===== config.mk =====
export PLATFORM = ihp-sg13g2
export DESIGN_NAME = wb_port_arbiter
export DESIGN_NICKNAME = d
export VERILOG_FILES = /design/src/rtl/wb_port_arbiter_pkg.sv /design/src/rtl/wb_pend_fifo.sv /design/src/rtl/wb_port_arbiter.sv
export SDC_FILE = /design/constraint.sdc
export NUM_CORES = 1
export LEC_CHECK = 0
export BUFFER_PORTS_ARGS = -buffer_cell sg13g2_buf_2
export CAP_MARGIN = 0
export CORE_MARGIN = 24
export CORE_UTILIZATION = 60
export CTS_BUF_LIST = sg13g2_buf_16
export DETAILED_ROUTE_END_ITERATION = 16
export PLACE_DENSITY = 0.9
export SYNTH_ARGS = -nofsm -noshare
export SYNTH_HDL_FRONTEND = slang
export SYNTH_SLANG_ARGS = --single-unit
export TNS_END_PERCENT = 20

===== constraint.sdc =====
create_clock -name clk -period 3.1 [get_ports clk]
set_input_delay 0.62 -clock clk [delete_from_list [all_inputs] [get_ports clk]]
set_output_delay 0.62 -clock clk [all_outputs]
set_load 0.01 [all_outputs]

===== src/rtl/wb_port_arbiter_pkg.sv =====
// Shared types for the register-file write-port arbiter.
// Source select, arbitration state and the buffered write request.
package wb_port_arbiter_pkg;

  localparam int WB_ADDR_W = 5;
  localparam int WB_DATA_W = 128;

  typedef enum logic [1:0] {
    WB_SRC_PIPE,
    WB_SRC_MC,
    WB_SRC_NONE
  } wb_src_e;

  typedef enum logic {
    S_NORMAL,
    S_DRAIN
  } arb_state_e;

  typedef struct packed {
    logic [WB_ADDR_W-1:0] rd;
    logic [WB_DATA_W-1:0] data;
  } wb_req_t;

endpackage


===== src/rtl/wb_pend_fifo.sv =====
// Pending long-latency write buffer: storage, pointers, count and a CAM lookup on rd.
// Head is visible combinationally; caller must not push when full or pop when empty.
module wb_pend_fifo #(
  parameter int ADDR_W = 5,
  parameter int DATA_W = 128,
  parameter int DEPTH  = 4,
  parameter int CNT_W  = $clog2(DEPTH + 1)
) (
  input  logic              clk,
  input  logic              rst_n,
  input  logic              push,
  input  logic [ADDR_W-1:0] push_rd,
  input  logic [DATA_W-1:0] push_data,
  input  logic              pop,
  output logic [ADDR_W-1:0] head_rd,
  output logic [DATA_W-1:0] head_data,
  output logic [CNT_W-1:0]  count,
  input  logic [ADDR_W-1:0] query_rd,
  output logic              query_hit
);

  localparam int PTR_W = $clog2(DEPTH);

  logic [ADDR_W-1:0] rd_mem   [DEPTH];
  logic [DATA_W-1:0] data_mem [DEPTH];
  logic [PTR_W-1:0]  wptr;
  logic [PTR_W-1:0]  rptr;

  always_ff @(posedge clk or negedge rst_n) begin
    if (!rst_n) begin
      wptr  <= '0;
      rptr  <= '0;
      count <= '0;
    end else begin
      if (push) wptr <= wptr + 1'b1;
      if (pop)  rptr <= rptr + 1'b1;
      count <= count + CNT_W'(push) - CNT_W'(pop);
    end
  end

  always_ff @(posedge clk) begin
    if (push) begin
      rd_mem[wptr]   <= push_rd;
      data_mem[wptr] <= push_data;
    end
  end

  assign head_rd   = rd_mem[rptr];
  assign head_data = data_mem[rptr];

  // An entry is live when its distance from the read pointer is below count.
  always_comb begin
    query_hit = 1'b0;
    for (int i = 0; i < DEPTH; i++) begin
      logic [PTR_W-1:0] off;
      off = PTR_W'(i) - rptr;
      if ((CNT_W'(off) < count) && (rd_mem[i] == query_rd)) query_hit = 1'b1;
    end
  end

endmodule


===== src/rtl/wb_port_arbiter.sv =====
// Shares the register-file write port between the pipeline and a buffered long-latency unit.
// One cycle from grant to rf_we; stalls the pipeline to drain when the buffer fills or starves.
module wb_port_arbiter
  import wb_port_arbiter_pkg::*;
#(
  parameter int DATA_W       = WB_DATA_W,
  parameter int ADDR_W       = WB_ADDR_W,
  parameter int DEPTH        = 4,
  parameter int STARVE_LIMIT = 8,
  parameter bit ZERO_REG     = 1'b1
) (
  input  logic              clk,
  input  logic              rst_n,
  input  logic              wb_valid,
  input  logic [ADDR_W-1:0] wb_rd,
  input  logic [DATA_W-1:0] wb_data,
  output logic              pipe_stall,
  input  logic              mc_valid,
  output logic              mc_ready,
  input  logic [ADDR_W-1:0] mc_rd,
  input  logic [DATA_W-1:0] mc_data,
  input  logic [ADDR_W-1:0] query_rd,
  output logic              query_hit,
  output logic              rf_we,
  output logic [ADDR_W-1:0] rf_waddr,
  output logic [DATA_W-1:0] rf_wdata
);

  localparam int CNT_W = $clog2(DEPTH + 1);
  localparam int SC_W  = $clog2(STARVE_LIMIT + 1);

  arb_state_e        state, state_nxt;
  wb_src_e           grant;
  wb_req_t           sel_req;
  logic [CNT_W-1:0]  count, count_nxt;
  logic [SC_W-1:0]   starve_cnt, starve_nxt;
  logic [ADDR_W-1:0] head_rd;
  logic [DATA_W-1:0] head_data;
  logic              wb_eff, fifo_push, fifo_pop, fifo_empty;

  assign wb_eff     = wb_valid && !(ZERO_REG && (wb_rd == '0));
  assign mc_ready   = (count != CNT_W'(DEPTH));
  // Writes to the zero register are handshaken but never occupy a slot.
  assign fifo_push  = mc_valid && mc_ready && !(ZERO_REG && (mc_rd == '0));
  assign fifo_empty = (count == '0);
  assign fifo_pop   = (grant == WB_SRC_MC);
  assign count_nxt  = count + CNT_W'(fifo_push) - CNT_W'(fifo_pop);

  wb_pend_fifo #(
    .ADDR_W (ADDR_W),
    .DATA_W (DATA_W),
    .DEPTH  (DEPTH),
    .CNT_W  (CNT_W)
  ) u_fifo (
    .clk       (clk),
    .rst_n     (rst_n),
    .push      (fifo_push),
    .push_rd   (mc_rd),
    .push_data (mc_data),
    .pop       (fifo_pop),
    .head_rd   (head_rd),
    .head_data (head_data),
    .count     (count),
    .query_rd  (query_rd),
    .query_hit (query_hit)
  );

  always_ff @(posedge clk or negedge rst_n) begin
    if (!rst_n) begin
      state      <= S_NORMAL;
      starve_cnt <= '0;
    end else begin
      state      <= state_nxt;
      starve_cnt <= (state_nxt == S_DRAIN) ? '0 : starve_nxt;
    end
  end

  always_comb begin
    state_nxt  = state;
    starve_nxt = '0;
    if (state == S_NORMAL && !fifo_empty && !fifo_pop) starve_nxt = starve_cnt + 1'b1;
    case (state)
      S_NORMAL:
        if (count_nxt == CNT_W'(DEPTH) || starve_nxt == SC_W'(STARVE_LIMIT)) state_nxt = S_DRAIN;
      S_DRAIN:
        if (count_nxt == '0) state_nxt = S_NORMAL;
      default: state_nxt = S_NORMAL;
    endcase
  end

  always_comb begin
    pipe_stall = 1'b0;
    grant      = WB_SRC_NONE;
    case (state)
      S_NORMAL: begin
        if (wb_eff)           grant = WB_SRC_PIPE;
        else if (!fifo_empty) grant = WB_SRC_MC;
      end
      S_DRAIN: begin
        pipe_stall = 1'b1;
        if (!fifo_empty) grant = WB_SRC_MC;
      end
      default: grant = WB_SRC_NONE;
    endcase
  end

  always_comb begin
    sel_req.rd   = wb_rd;
    sel_req.data = wb_data;
    if (grant == WB_SRC_MC) begin
      sel_req.rd   = head_rd;
      sel_req.data = head_data;
    end
  end

  always_ff @(posedge clk or negedge rst_n) begin
    if (!rst_n) begin
      rf_we    <= 1'b0;
      rf_waddr <= '0;
      rf_wdata <= '0;
    end else begin
      rf_we <= (grant != WB_SRC_NONE);
      if (grant != WB_SRC_NONE) begin
        rf_waddr <= sel_req.rd;
        rf_wdata <= sel_req.data;
      end
    end
  end

  a_no_push_full: assert property (@(posedge clk) disable iff (!rst_n)
    !(fifo_push && count == CNT_W'(DEPTH)));
  a_no_zero_write: assert property (@(posedge clk) disable iff (!rst_n)
    (ZERO_REG && rf_we) |-> (rf_waddr != '0));

endmodule


# ---- Word level (Yosys, flattened, before mapping)
# Memories as Yosys holds them, arrays and structs flattened.
# Index checks and enable logic that the tools add are counted.
dict set report totals {
  reg_bits 146
  latch_bits 0
  ramBits 532
  rom_bits 0
  in_bits 275
  output_inout_bits 137
  wordCells 67
  memories 2
}
# name words width rd rd_clocked_by_memory_dff write_ports line_no
set mem_list {}
lappend mem_list {u_fifo.data_mem 4 128 1 0 1 wb_pend_fifo.sv:25} ;# logic [DATA_W-1:0] data_mem [DEPTH];
lappend mem_list {u_fifo.rd_mem 4 5 5 0 1 wb_pend_fifo.sv:24} ;# logic [ADDR_W-1:0] rd_mem [DEPTH];
dict set report op_classes {
  add_sub_neg 9
  multipliers 0
  n_div 0
  n_lt_le_gt_ge 4
  eq_ne 9
  n_shift 0
  n_mux 16
  bitwise 1
  reduce_logical 18
}
# cell count
set op_table {}
lappend op_table {{133-bit 2-to-1 mux} 1}
lappend op_table {{5-bit equality test} 4}
lappend op_table {{2-bit by 3-bit < comparator with 1-bit output} 4}
lappend op_table {{5-bit zero test} 2}
lappend op_table {{1-bit logical AND} 9}
lappend op_table {{1-bit 2-to-1 mux} 9}
lappend op_table {{4-bit 2-to-1 mux} 2}
lappend op_table {{3-bit zero test} 2}
lappend op_table {{2-bit by 1-bit adder with 2-bit output (second input constant)} 2}
lappend op_table {{4-bit by 1-bit adder with 4-bit output (second input constant)} 1}
lappend op_table {{4-bit equality test (second input constant)} 1}
lappend op_table {{1-bit zero test} 4}
lappend op_table {{2-bit 2-to-1 mux} 2}
lappend op_table {{2-bit case mux with 2 select lines} 1}
lappend op_table {{1-bit by 2-bit subtractor with 2-bit output (first input constant)} 2}
lappend op_table {{2-bit subtractor (first input constant)} 2}
lappend op_table {{3-bit by 1-bit adder with 3-bit output} 1}
lappend op_table {{3-bit equality test (second input constant)} 1}
lappend op_table {{3-bit != test (second input constant)} 1}
lappend op_table {{3-bit by 1-bit subtractor with 3-bit output} 1}
lappend op_table {{2-bit by 1-bit equality test with 1-bit output (second input constant)} 1}
lappend op_table {{2-bit != test (second input constant)} 1}
lappend op_table {{1-bit case mux with 2 select lines} 1}
lappend op_table {{1-bit logical OR} 1}
lappend op_table {{1-bit inverter} 1}

# ---- Depth between registers and ports, before layout
# Gate-level depths: netlist of the first run.
dict set report logic_depth {
  ltp_word 14
  ltp_mapped 9
  mapped_depth_nobuf 5
}

# ---- Cells and area by module
# From an unflattened synthesis of the first run, not the netlist that was laid out.
dict set report unflattened {
  cells_unflattened 1850
  area_unflattened_um2 57211.5
}
# mod instances cells_per_inst area_per_inst_um2 seq_area_each_um2
set modules_own_cells {}
lappend modules_own_cells {wb_pend_fifo 1 1375 44463.6 26405.0}
lappend modules_own_cells {wb_port_arbiter 1 475 12747.9 6809.4}

# ---- Worst setup path before layout of the first run
# OpenSTA, ideal clock, no wires.
dict set report synth_timing {
  kind {input to output}
  start {in query_rd[4]}
  end {out query_hit}
  arrival_time_ns 1.164
  t_required_ns 2.480
  slack_ns 1.316
  cell_stages 6
  n_path_buf 1
  cell_sequence {buf_1 -> xnor2_1 -> nand3_1 -> nor3_1 -> o21ai_1 -> nand4_1}
}
dict set report synth_via {
  elab_chain_len 6
  elab_cells_between_ends 12
  cone_classes {eq/ne (4); mux (4); reduce/logical (4)}
}
# item line_no
set synth_rtl {}
lappend synth_rtl {{start: declaration} wb_port_arbiter.sv:22} ;# input logic [ADDR_W-1:0] query_rd,
lappend synth_rtl {{5-bit equality test} wb_pend_fifo.sv:57} ;# if ((CNT_W'(off) < count) && (rd_mem[i] == query_rd)) query_hit = 1'b1;
lappend synth_rtl {{1-bit logical AND} wb_pend_fifo.sv:57}
lappend synth_rtl {{1-bit 2-to-1 mux (3 in a row)} wb_pend_fifo.sv:57}
lappend synth_rtl {{1-bit 2-to-1 mux (*)} wb_pend_fifo.sv:57}
lappend synth_rtl {{end: declaration} wb_port_arbiter.sv:23} ;# output logic query_hit,
# Every way passes the cells marked *; elsewhere a longest branch is shown, timed or not.

# ---- Worst setup path in the final report of the first run
dict set report layout_timing {
  start {in mc_rd[4]}
  end {mem u_fifo.data_mem[3][121]}
}
dict set report layout_via {
  elab_chain_len 5
}
# item line_no
set layout_rtl {}
lappend layout_rtl {{start: declaration} wb_port_arbiter.sv:20} ;# input logic [ADDR_W-1:0] mc_rd,
lappend layout_rtl {{5-bit zero test} wb_port_arbiter.sv:44} ;# assign fifo_push = mc_valid && mc_ready && !(ZERO_REG && (mc_rd == '0));
lappend layout_rtl {{1-bit zero test} wb_port_arbiter.sv:44}
lappend layout_rtl {{1-bit logical AND} wb_port_arbiter.sv:44}
lappend layout_rtl {{1-bit 2-to-1 mux} wb_pend_fifo.sv:42} ;# if (push) begin
lappend layout_rtl {{1-bit 2-to-1 mux (not written as such)} wb_pend_fifo.sv:44} ;# data_mem[wptr] <= push_data;
lappend layout_rtl {{end: declaration} wb_pend_fifo.sv:25}
# Every way passes these cells.

==> run summary, run 1 <==
outcome = complete, but fails checks
failing checks = max-fanout violations
crit path time final = 2230 ps
# diodes = 0
largest net degree at the start of global routing = 17
Final Skew = 21.3 ps
Metal4 wire len = 1.98 mm
Net Sw Power = 9.06 mW
Synth Register Bits = 678
MaxCap Viol Count = 0
setup TNS = 0 ps
Peak supply drop = 8970 uV
clock share of power = 20.5%
crit start category = input port
I/O pin count = 412
initial antenna violation count = 0
Die ar. = 126000 sq um
DRC = 0
combinational power share = 28.6%
Final Cycle Share = 71.8%
Core Region = 92600 sq um
Worst Path Required = 3320 ps
DRT Pass-1 Iters = 5
area grow syn2layout = 21.3%
Vias = 20.2k
max-fanout violation count = 1
largest family of logic cells by synthesized area = multiplexers
clk buf depth = 3
total track usage = 11.8%
Finish-stage setup viols = 0
hold_buf cts = 0
final core occ = 73.9%
Max FO, Critical Path = 8
chip width = 355 um
crit end category = register
uppermost layer routed = Metal4
Netlist cell types = 33
Initial Utilization = 60.9%
Total Power = 38.6 mW
unrepaired setup endpoints after global routing = false
Seq pwr share = 50.9%
Rel. slew slack = 78.5%
# rows = 80
power density over the cells = 563 nW/um^2
GRT overflow = 0
total CTS buffers = 102
first-pass GRT wire length = 173 mm
H-Tree Depth = 4
internal cell power = 29.5 mW
Slew Limit Fails = 0
share of layout cells above drive strength 1 = 16.7%
sequential fraction of the synthesis area = 58.9%
post_cts resized = 0
Synth area leader = dfrbpq_1
TAP cells = 0
IO buf count = 411
arrival time worst endpoint = 2450 ps
WL final = 117 mm
Die H = 355 um
Mean Syn Cell Area = 26.2 sq um
simple-gate area share of the yosys netlist = 4.74%
number of global-route vias before repair = 21.9k
Compound-Gate Fraction of Synth Area = 4.77%
Post-CTS Setup Repair Bufs = 0
class of the worst hold path = register to register
synth top area cells = dfrbpq_1 59%, mux2_1 17%, mux4_1 9.0%, o21ai_1 2.3%, buf_16 2.3%
Ys Warns = 1
Synth top area share = 58.9%
Post-synth top flop = dfrbpq_1
# fillers = 3354
routed wl Metal3 = 56.6 mm
Max Fclk = 0.449 GHz
clock root buffer = buf_16
GPL Wtd Cong = 0.606
nets = 3583
Metal2 Wirelength = 58.2 mm
synthesized cell area = 56400 sq um
post-route ant nets = 0
Sink Count = 678
hpwl dp = 88.8 mm
Leak Pwr = 2120 nW
CTS tree = done
Routed WL per cell = 35.2 um
Syn Inst Count = 2155
mux cell area share after synthesis = 26.0%
clock insertion delay at the later pin of the skew report = 360 ps
critical path type = input port to register
switching share of power = 23.5%
Hold Fails Final Rpt = 0
Iteration-0 DRC Markers = 948
Least-Margin Pin Slew = 538 ps
via/cell ratio = 6.10
Worst-path clk slew = 20 ps
xor/xnor cell area share of the yosys netlist = 0.695%
==> per-layer routing <==
| metal | up-vias | global-route usage [%] |
|---|---|---|
| Metal5 | - | 0 |
| Metal4 | 0 | 0.143 |
| Metal3 | 372 | 20.6 |
| Metal2 | 9597 | 27.1 |
| Metal1 | 10300 | - |
==> cells by family (layout without fill, tap and decap cells) <==
group	after synthesis	count (layout)
buf+inv	177	809
other cells	1	532
compound gates	292	292
mux	661	661
simple gates	319	319
xor+xnor	27	27
flops	678	678
==> path summary, 6_finish.rpt <==
check	from	to	slack [ps]	depth (start not counted)
worst min-delay path	starve_cnt[0]$_DFF_PN0_	starve_cnt[0]$_DFF_PN0_	290	1
worst max-delay path	mc_rd[4]	u_fifo.data_mem[3][121]$_DFFE_PP_	870	7
worst max register to register	u_fifo.rptr[0]$_DFFE_PN0P_	rf_wdata[84]$_DFFE_PN0P_	890	8
worst min register to register	starve_cnt[0]$_DFF_PN0_	starve_cnt[0]$_DFF_PN0_	290	1
max in group asynchronous	rst_n	rf_wdata[90]$_DFFE_PN0P_	1750	4
min in group asynchronous	rst_n	rf_wdata[35]$_DFFE_PN0P_	770	2
==> Yosys cell counts, drive strengths merged (2+ instances only) <==
library cell    n
inv             6
nand3b          2
a22oi           3
nand4           3
mux2          528
and3            3
xnor2          14
and2            2
dfrbpq        678
xor2           13
a21oi         136
a21o            2
nand3           5
mux4          133
nor3           11
o21ai         146
buf           171
nor4            2
nand2         144
a221oi          5
nor2b         136
nor2            8
==> cell type report <==
class / instances / area [sq um] / share of cell area (%)
Sequential cell: 678 / 33200 / 48.5
Timing Repair Buffer: 689 / 5800 / 8.47
Clock buffer: 113 / 5130 / 7.49
Tie cell: 532 / 3860 / 5.64
Multi-Input combinational cell: 1299 / 20400 / 29.8
Inverter: 6 / 32.7 / 0.0477
Clock inverter: 1 / 7.26 / 0.0106
==> critical path: stages <==
cell	delay [ps]
buf_2	70
inv_1	110
a221oi_1	470
nand3_1	510
buf_2	260
buf_1	220
mux2_1	180
==> power groups by stage <==
stage / Combinational [mW] / Clock [mW] / Sequential (mW)
after floorplan: 8.43 / 0 / 19.1
after global placement: 10.4 / 0 / 19.4
after detailed placement: 10.8 / 0 / 19.7
after CTS: 11.0 / 7.92 / 19.6
after global routing: 11.8 / 8.22 / 19.9
final: 11.0 / 7.91 / 19.6
==> sequential cells by signal (all words and copies together) (netlist names) <==
signal	count
rf_wdata	128
u_fifo.data_mem	512
starve_cnt	4
u_fifo.rptr	2
u_fifo.wptr	2
rf_we	1
state	1
u_fifo.count	3
u_fifo.rd_mem	20
rf_waddr	5
==> metrics by stage <==
| stage | hold slack [ps] | std cells | worst slack, ps | cell area (sq um) |
|---|---|---|---|---|
| finish | 290 | 3318 | 874 | 68400 |
| global route | 301 | 3318 | 807 | 68400 |
| CTS | 290 | 3318 | 910 | 68400 |
| detailed placement | 283 | 3204 | 556 | 63300 |
| global placement | 270 | 3204 | 655 | 63300 |
| floorplan | 260 | 2686 | 1320 | 60300 |
==> placed cells by master, fill, tap and decap left out, types with 13 or more instances in the layout <==
| cell | Yosys | layout |
|---|---|---|
| mux2_1 | 528 | 528 |
| mux4_1 | 133 | 133 |
| o21ai_1 | 146 | 146 |
| buf_1 | 57 | 251 |
| xor2_1 | 13 | 13 |
| a21oi_1 | 136 | 136 |
| buf_2 | 43 | 437 |
| dfrbpq_1 | 678 | 678 |
| nor2b_1 | 136 | 136 |
| buf_16 | 28 | 113 |
| tiehi | 1 | 532 |
| nand2_1 | 144 | 144 |
| xnor2_1 | 14 | 14 |
Note: power is estimated with default switching activity, not from simulation.
==> run 2: changes to the inputs <==
--- a/config.mk
+++ b/config.mk
@@ -8,10 +8,10 @@
 export BUFFER_PORTS_ARGS = -buffer_cell sg13g2_buf_2
 export CAP_MARGIN = 0
 export CORE_MARGIN = 24
-export CORE_UTILIZATION = 60
+export CORE_UTILIZATION = 52
 export CTS_BUF_LIST = sg13g2_buf_16
 export DETAILED_ROUTE_END_ITERATION = 16
-export PLACE_DENSITY = 0.9
+export PLACE_DENSITY = 0.83
 export SYNTH_ARGS = -nofsm -noshare
 export SYNTH_HDL_FRONTEND = slang
 export SYNTH_SLANG_ARGS = --single-unit
==> constraint.sdc (replaced) <==
create_clock -name clk -period 1.9 [get_ports clk]
set_input_delay 0.38 -clock clk [delete_from_list [all_inputs] [get_ports clk]]
set_output_delay 0.38 -clock clk [all_outputs]
set_load 0.01 [all_outputs]
==> run summary, run 2 (synthesis results as in run 1) <==
outcome = complete, but fails checks
failing checks = max-fanout violations
Max FO, Critical Path = 8 (unchanged)
Sink Count = 678 (unchanged)
post-route ant nets = 0 (unchanged)
max-fanout violation count = 1 (unchanged)
H-Tree Depth = 4 (unchanged)
hpwl dp = 89.3 mm (+0.61%)
class of the worst hold path = input port to register
Finish-stage setup viols = 0 (unchanged)
Iteration-0 DRC Markers = 879 (-7.3%)
hold path depth = 3 (+2)
Crit path depth = 6 (-1)
chip width = 377 um (+6.4%)
DRC = 0 (unchanged)
Leak Pwr = 2960 nW (+39%)
clk buf depth = 3 (unchanged)
GRT overflow = 0 (unchanged)
WHS = 195 ps (-95.3 ps)
final setup margin = 125 ps (-748 ps)
commonest non-fill, non-tap cells in the layout = 677 x dfrbpq_1, 532 x tiehi, 528 x mux2_1, 469 x buf_2, 208 x buf_1
via/cell ratio = 5.96 (-2.3%)
Initial Utilization = 52.7% (-8.2 points)
share of layout cells above drive strength 1 = 18.9% (+2.1 points)
DRT Pass-1 Iters = 5 (unchanged)
most common cell after layout, fill and taps aside = dfrbpq_1
MaxCap Viol Count = 0 (unchanged)
Die ar. = 142000 sq um (+13%)
largest net degree at the start of global routing = 17 (unchanged)
largest registers = u_fifo.data_mem: 512 flops, rf_wdata: 128 flops, u_fifo.rd_mem: 20 flops
# diodes = 0 (unchanged)
Final Cycle Share = 93.4%
Crit path max-delay family = buffers and inverters
WL final = 114 mm (-2.0%)
clock insertion delay at the later pin of the skew report = 350 ps (about the same)
Place WS = -272 ps (-829 ps)
GPL Wtd Cong = 0.584 (-3.6%)
max incr delay on CP = 220 ps (-290 ps)
Die H = 377 um (+6.4%)
slowest CP cell = nand4_1
cell count of the worst reg-to-reg path = 7 (-1)
setup TNS = 0 ps (unchanged)
Peak supply drop = 9650 uV (+7.6%)
Hold Fails Final Rpt = 0 (unchanged)
area of the multi-input gates = 20400 sq um (unchanged)
clock root buffer = buf_16
number of global-route vias before repair = 21.6k (-1.4%)
# fillers = 4608 (+37%)
Sequential cell area = 33200 sq um (about the same)
IO buf count = 411 (unchanged)
# rows = 86 (+7.5%)
crit start category = register
Routed WL per cell = 34.1 um (-2.9%)
unrepaired setup endpoints after global routing = false
crit end category = primary output
Slew Limit Fails = 0 (unchanged)
total track usage = 10.3% (-1.6 points)
finished layout cell area = 69300 sq um (+1.3%)
total CTS buffers = 102 (unchanged)
CP Cell Sequence = buf_1, inv_2, a221oi_1, o21ai_1, nand4_1, buf_2
CTS tree = done
Placement Cell Area = 64200 sq um (+1.3%)
TAP cells = 0 (unchanged)
area grow syn2layout = 22.9%
nets = 3615 (+0.89%)
Least-Margin Pin Slew = 433 ps (-106 ps)
first-pass GRT wire length = 170 mm (-1.7%)
power density over the cells = 910 nW/um^2 (+61%)
Reg with most FFs = u_fifo.data_mem
Total Power = 63.1 mW (+63%)
Max Fclk = 0.564 GHz
arrival time worst endpoint = 1390 ps (-1060 ps)
crit path time final = 1770 ps
Worst-path clk slew = 20 ps (about the same)
Largest register FFs = 512 (unchanged)
Worst Path Required = 1520 ps (-1800 ps)
initial antenna violation count = 0 (unchanged)
I/O pin count = 412 (unchanged)
Core Region = 107000 sq um (+16%)
Vias = 20.0k (-1.3%)
Crit path buffers/inverters = 3 (-1)
Rel. slew slack = 82.7% (+4.2 points)
Final Skew = 8.76 ps (-12.5 ps)
critical path type = register to primary output
==> run 2: area by class of cell <==
type                    instances  share of cell area, %
flip-flops and latches        678                   47.9
tie cells                     532                   5.57
multi-input cells            1299                   29.4
inverters                       6                 0.0497
clock buffers                 113                   7.39
clock inverters                 1                 0.0105
repair buffers                721                   9.63
==> run 2: worst paths after layout <==
check	startpoint	endpoint	slack, ps
worst max-delay path	u_fifo.count[0]$_DFF_PN0_	query_hit	130
worst min-delay path	wb_data[72]	rf_wdata[72]$_DFFE_PN0P_	200
worst max register to register	u_fifo.rptr[1]$_DFFE_PN0P_	rf_wdata[108]$_DFFE_PN0P_	170
worst min register to register	starve_cnt[3]$_DFF_PN0_	starve_cnt[3]$_DFF_PN0_	280
max in group asynchronous	rst_n	rf_wdata[115]$_DFFE_PN0P_	1010
min in group asynchronous	rst_n	rf_wdata[6]$_DFFE_PN0P_	460
==> run 2: worst register-to-register path, delay by kind of cell (launching register included) <==
kind | cells | stage delay [ps]
buffers and inverters | 3 | 890
flip-flops | 1 | 230
multiplexers | 1 | 170
AND/OR/NAND/NOR | 1 | 160
AO/OA/AOI/OAI | 2 | 150
==> run 2: report_power, final <==
part | total, mW | switching (mW) | internal (mW)
combinational | 18.2 | 7.52 | 10.7
sequential | 31.9 | 2.72 | 29.2
clock | 12.9 | 4.27 | 8.62
==> run 2: repair_timing <==
action / in CTS / in global routing
resized for setup: 0 / 2
setup buffers: 3 / 0
pin swaps: 1 / 1
endpoints found under the setup margin: 13 / 3
cloned: 0 / 0
hold buffers: 0 / 0
==> run 2: layer usage <==
| layer | track usage, % | up-vias | routed length, um |
|---|---|---|---|
| Metal1 | - | 10300 | - |
| Metal2 | 25.8 | 9332 | 62600 |
| Metal3 | 16.1 | 300 | 50000 |
| Metal5 | 0 | - | 9 |
| Metal4 | 0.0502 | 6 | 1880 |
==> run 2: stage by stage <==
step | instances | util [%]
after floorplan | 2686 | -
after global placement | 3232 | 59.9
after detailed placement | 3233 | 59.9
after CTS | 3350 | 64.8
after global routing | 3350 | 64.8
final | 3350 | 64.8
==> run 3: changes to the inputs <==
--- a/config.mk
+++ b/config.mk
@@ -12,6 +12,7 @@
 export CTS_BUF_LIST = sg13g2_buf_16
 export DETAILED_ROUTE_END_ITERATION = 16
 export PLACE_DENSITY = 0.83
+export REMOVE_ABC_BUFFERS = 1
 export SYNTH_ARGS = -nofsm -noshare
 export SYNTH_HDL_FRONTEND = slang
 export SYNTH_SLANG_ARGS = --single-unit
==> run summary, run 3 (synthesis results as in run 1) <==
Crit path depth = 10 (+4)
final core occ = 65.2% (+0.43 points)
power density over the cells = 906 nW/um^2 (-0.35%)
crit start category = input port
IO buf count = 411 (unchanged)
max incr delay on CP = 360 ps (+140 ps)
Hold Fails Final Rpt = 0 (unchanged)
setup TNS = 0 ps (unchanged)
hpwl dp = 86.8 mm (-2.9%)
most frequent CP cell = buf_2
commonest non-fill, non-tap cells in the layout = 676 x dfrbpq_1, 532 x tiehi, 528 x mux2_1, 487 x buf_2, 179 x buf_1
GPL Wtd Cong = 0.578 (-1.1%)
Rel. slew slack = 84.6% (+1.9 points)
clk buf depth = 3 (unchanged)
Finish-stage setup viols = 0 (unchanged)
arrival time worst endpoint = 1990 ps (+600 ps)
r2r endpoint = rf_wdata[66]$_DFFE_PN0P_
MaxCap Viol Count = 0 (unchanged)
Routed WL per cell = 33.8 um (-1.0%)
CTS tree = done
total track usage = 10.1% (-0.19 points)
Least-Margin Pin Slew = 385 ps (-47.2 ps)
outcome = complete, but fails checks
Peak supply drop = 15500 uV (+61%)
worst reg2reg startpoint = u_fifo.count[1]$_DFF_PN0_
largest registers = u_fifo.data_mem: 512 flops, rf_wdata: 128 flops, u_fifo.rd_mem: 20 flops
largest net degree at the start of global routing = 17 (unchanged)
I/O pin count = 412 (unchanged)
Reg2Reg Setup Slack = 260 ps (+90 ps)
max-fanout violation count = 1 (unchanged)
area of the multi-input gates = 20400 sq um (unchanged)
Final Skew = 43.9 ps (+35.1 ps)
Vias = 20.1k (+0.86%)
first-pass GRT wire length = 167 mm (-1.6%)
slowest CP cell = dlygate4sd3_1
Worst-path clk slew = 20 ps (about the same)
Placement Cell Area = 64100 sq um (-0.14%)
cell count of the worst reg-to-reg path = 8 (+1)
nets = 3635 (+0.55%)
# fillers = 4568 (-0.87%)
Initial Utilization = 52.7% (unchanged)
Final Cycle Share = 92.5% (-0.86 points)
number of global-route vias before repair = 21.6k (+0.17%)
DRT Pass-1 Iters = 5 (unchanged)
initial antenna violation count = 1 (+1)
crit end category = register
Die ar. = 142000 sq um (unchanged)
post-route ant nets = 0 (unchanged)
critical path type = input port to register
chip width = 377 um (unchanged)
# diodes = 0 (unchanged)
# rows = 86 (unchanged)
Max Fclk = 0.569 GHz (+0.93%)
crit path time final = 1760 ps (-16.4 ps)
Core Region = 107000 sq um (unchanged)
finished layout cell area = 69800 sq um (+0.66%)
CP Cell Sequence = dlygate4sd3_1, buf_2, nor3_1, a21oi_1, buf_2, buf_2, buf_2, buf_1, nand2_1, o21ai_1
Critical Path Sink = rf_wdata[1]$_DFFE_PN0P_
unrepaired setup endpoints after global routing = true
Sink Count = 678 (unchanged)
DRC = 0 (unchanged)
GRT overflow = 0 (unchanged)
Worst Path Required = 2130 ps (+610 ps)
area grow syn2layout = 23.7%
crit path launch = wb_rd[2]
class of the worst hold path = input port to register
Max FO, Critical Path = 8 (unchanged)
Largest register FFs = 512 (unchanged)
Crit path max-delay family = buffers and inverters
H-Tree Depth = 4 (unchanged)
via/cell ratio = 5.98 (+0.26%)
total CTS buffers = 102 (unchanged)
Die H = 377 um (unchanged)
Reg with most FFs = u_fifo.data_mem
most common cell after layout, fill and taps aside = dfrbpq_1
Leak Pwr = 2940 nW (-0.55%)
TAP cells = 0 (unchanged)
failing checks = max-fanout violations
Slew Limit Fails = 0 (unchanged)
Crit path buffers/inverters = 6 (+3)
clock root buffer = buf_16
Sequential cell area = 33200 sq um (about the same)
Iteration-0 DRC Markers = 957 (+8.9%)
WL final = 114 mm (-0.43%)
share of layout cells above drive strength 1 = 19.3% (+0.45 points)
clock insertion delay at the later pin of the skew report = 370 ps (+20 ps)
[run 3: cell count changes in the layout (fill, tap and decap cells not counted), moves of 3 or more]
cell / delta
dlygate4sd3_1: +31
buf_2: +18
buf_4: +3
buf_8: -4
buf_1: -29
[run 3: final cells by class]
class | instances | area share [%]
Timing Repair Buffer | 741 | 10.2
Inverter | 6 | 0.0494
Sequential cell | 678 | 47.6
Clock buffer | 113 | 7.35
Clock inverter | 1 | 0.0104
Tie cell | 532 | 5.53
Multi-Input combinational cell | 1299 | 29.2
[run 3: how the worst min path moves through the flow]
| stage | start | end | slack (ps) | depth (start not counted) |
|---|---|---|---|---|
| 2_1_floorplan | starve_cnt[3]$_DFF_PN0_ | starve_cnt[3]$_DFF_PN0_ | 260 | 1 |
| 3_3_place_gp | starve_cnt[3]$_DFF_PN0_ | starve_cnt[3]$_DFF_PN0_ | 270 | 1 |
| 3_5_place_dp | starve_cnt[3]$_DFF_PN0_ | starve_cnt[3]$_DFF_PN0_ | 280 | 1 |
| 4_1_cts | wb_data[26] | rf_wdata[26]$_DFFE_PN0P_ | 110 | 3 |
| 5_1_grt | wb_data[81] | rf_wdata[81]$_DFFE_PN0P_ | 0.7 | 3 |
| 6_report | wb_data[81] | rf_wdata[81]$_DFFE_PN0P_ | 180 | 3 |
[run 3: routing by layer]
layer	vias to the layer above	routed length [um]	track usage [%]
Metal1	10400	-	-
Metal2	9404	62100	24.8
Metal3	362	49600	16.1
Metal4	4	2230	0.130
Metal5	-	17	0
[run 3: report_power, final]
part	switching (mW)	internal, mW	total (mW)
clock network	4.29	8.62	12.9
logic	7.59	10.8	18.4
registers	2.70	29.2	31.9
total	14.6	48.7	63.2
[run 3: metrics by stage]
stage	worst slack (ps)	hold slack, ps	instances	total power, mW
finish	142	185	3370	63.2
global route	-96.6	0.742	3370	65.7
CTS	2.83	107	3334	63.3
detailed placement	-29.2	279	3220	50.1
global placement	86.7	270	3216	49.2
floorplan	-6850	260	2515	46.6
[run 3: worst min-delay path, delay by kind of cell]
| kind | cells | cell delay (ps) |
|---|---|---|
| buf+inv | 1 | 60 |
| compound gates | 1 | 40 |
| simple gates | 1 | 30 |
[run 3: what timing repair did]
item                       in CTS  in global routing
hold endpoints to repair        0                 31
hold buffers                    0                 31
pin swaps                       0                  4
setup endpoints to repair       1                 23
resized for setup               1                  8
setup buffers                   0                  5
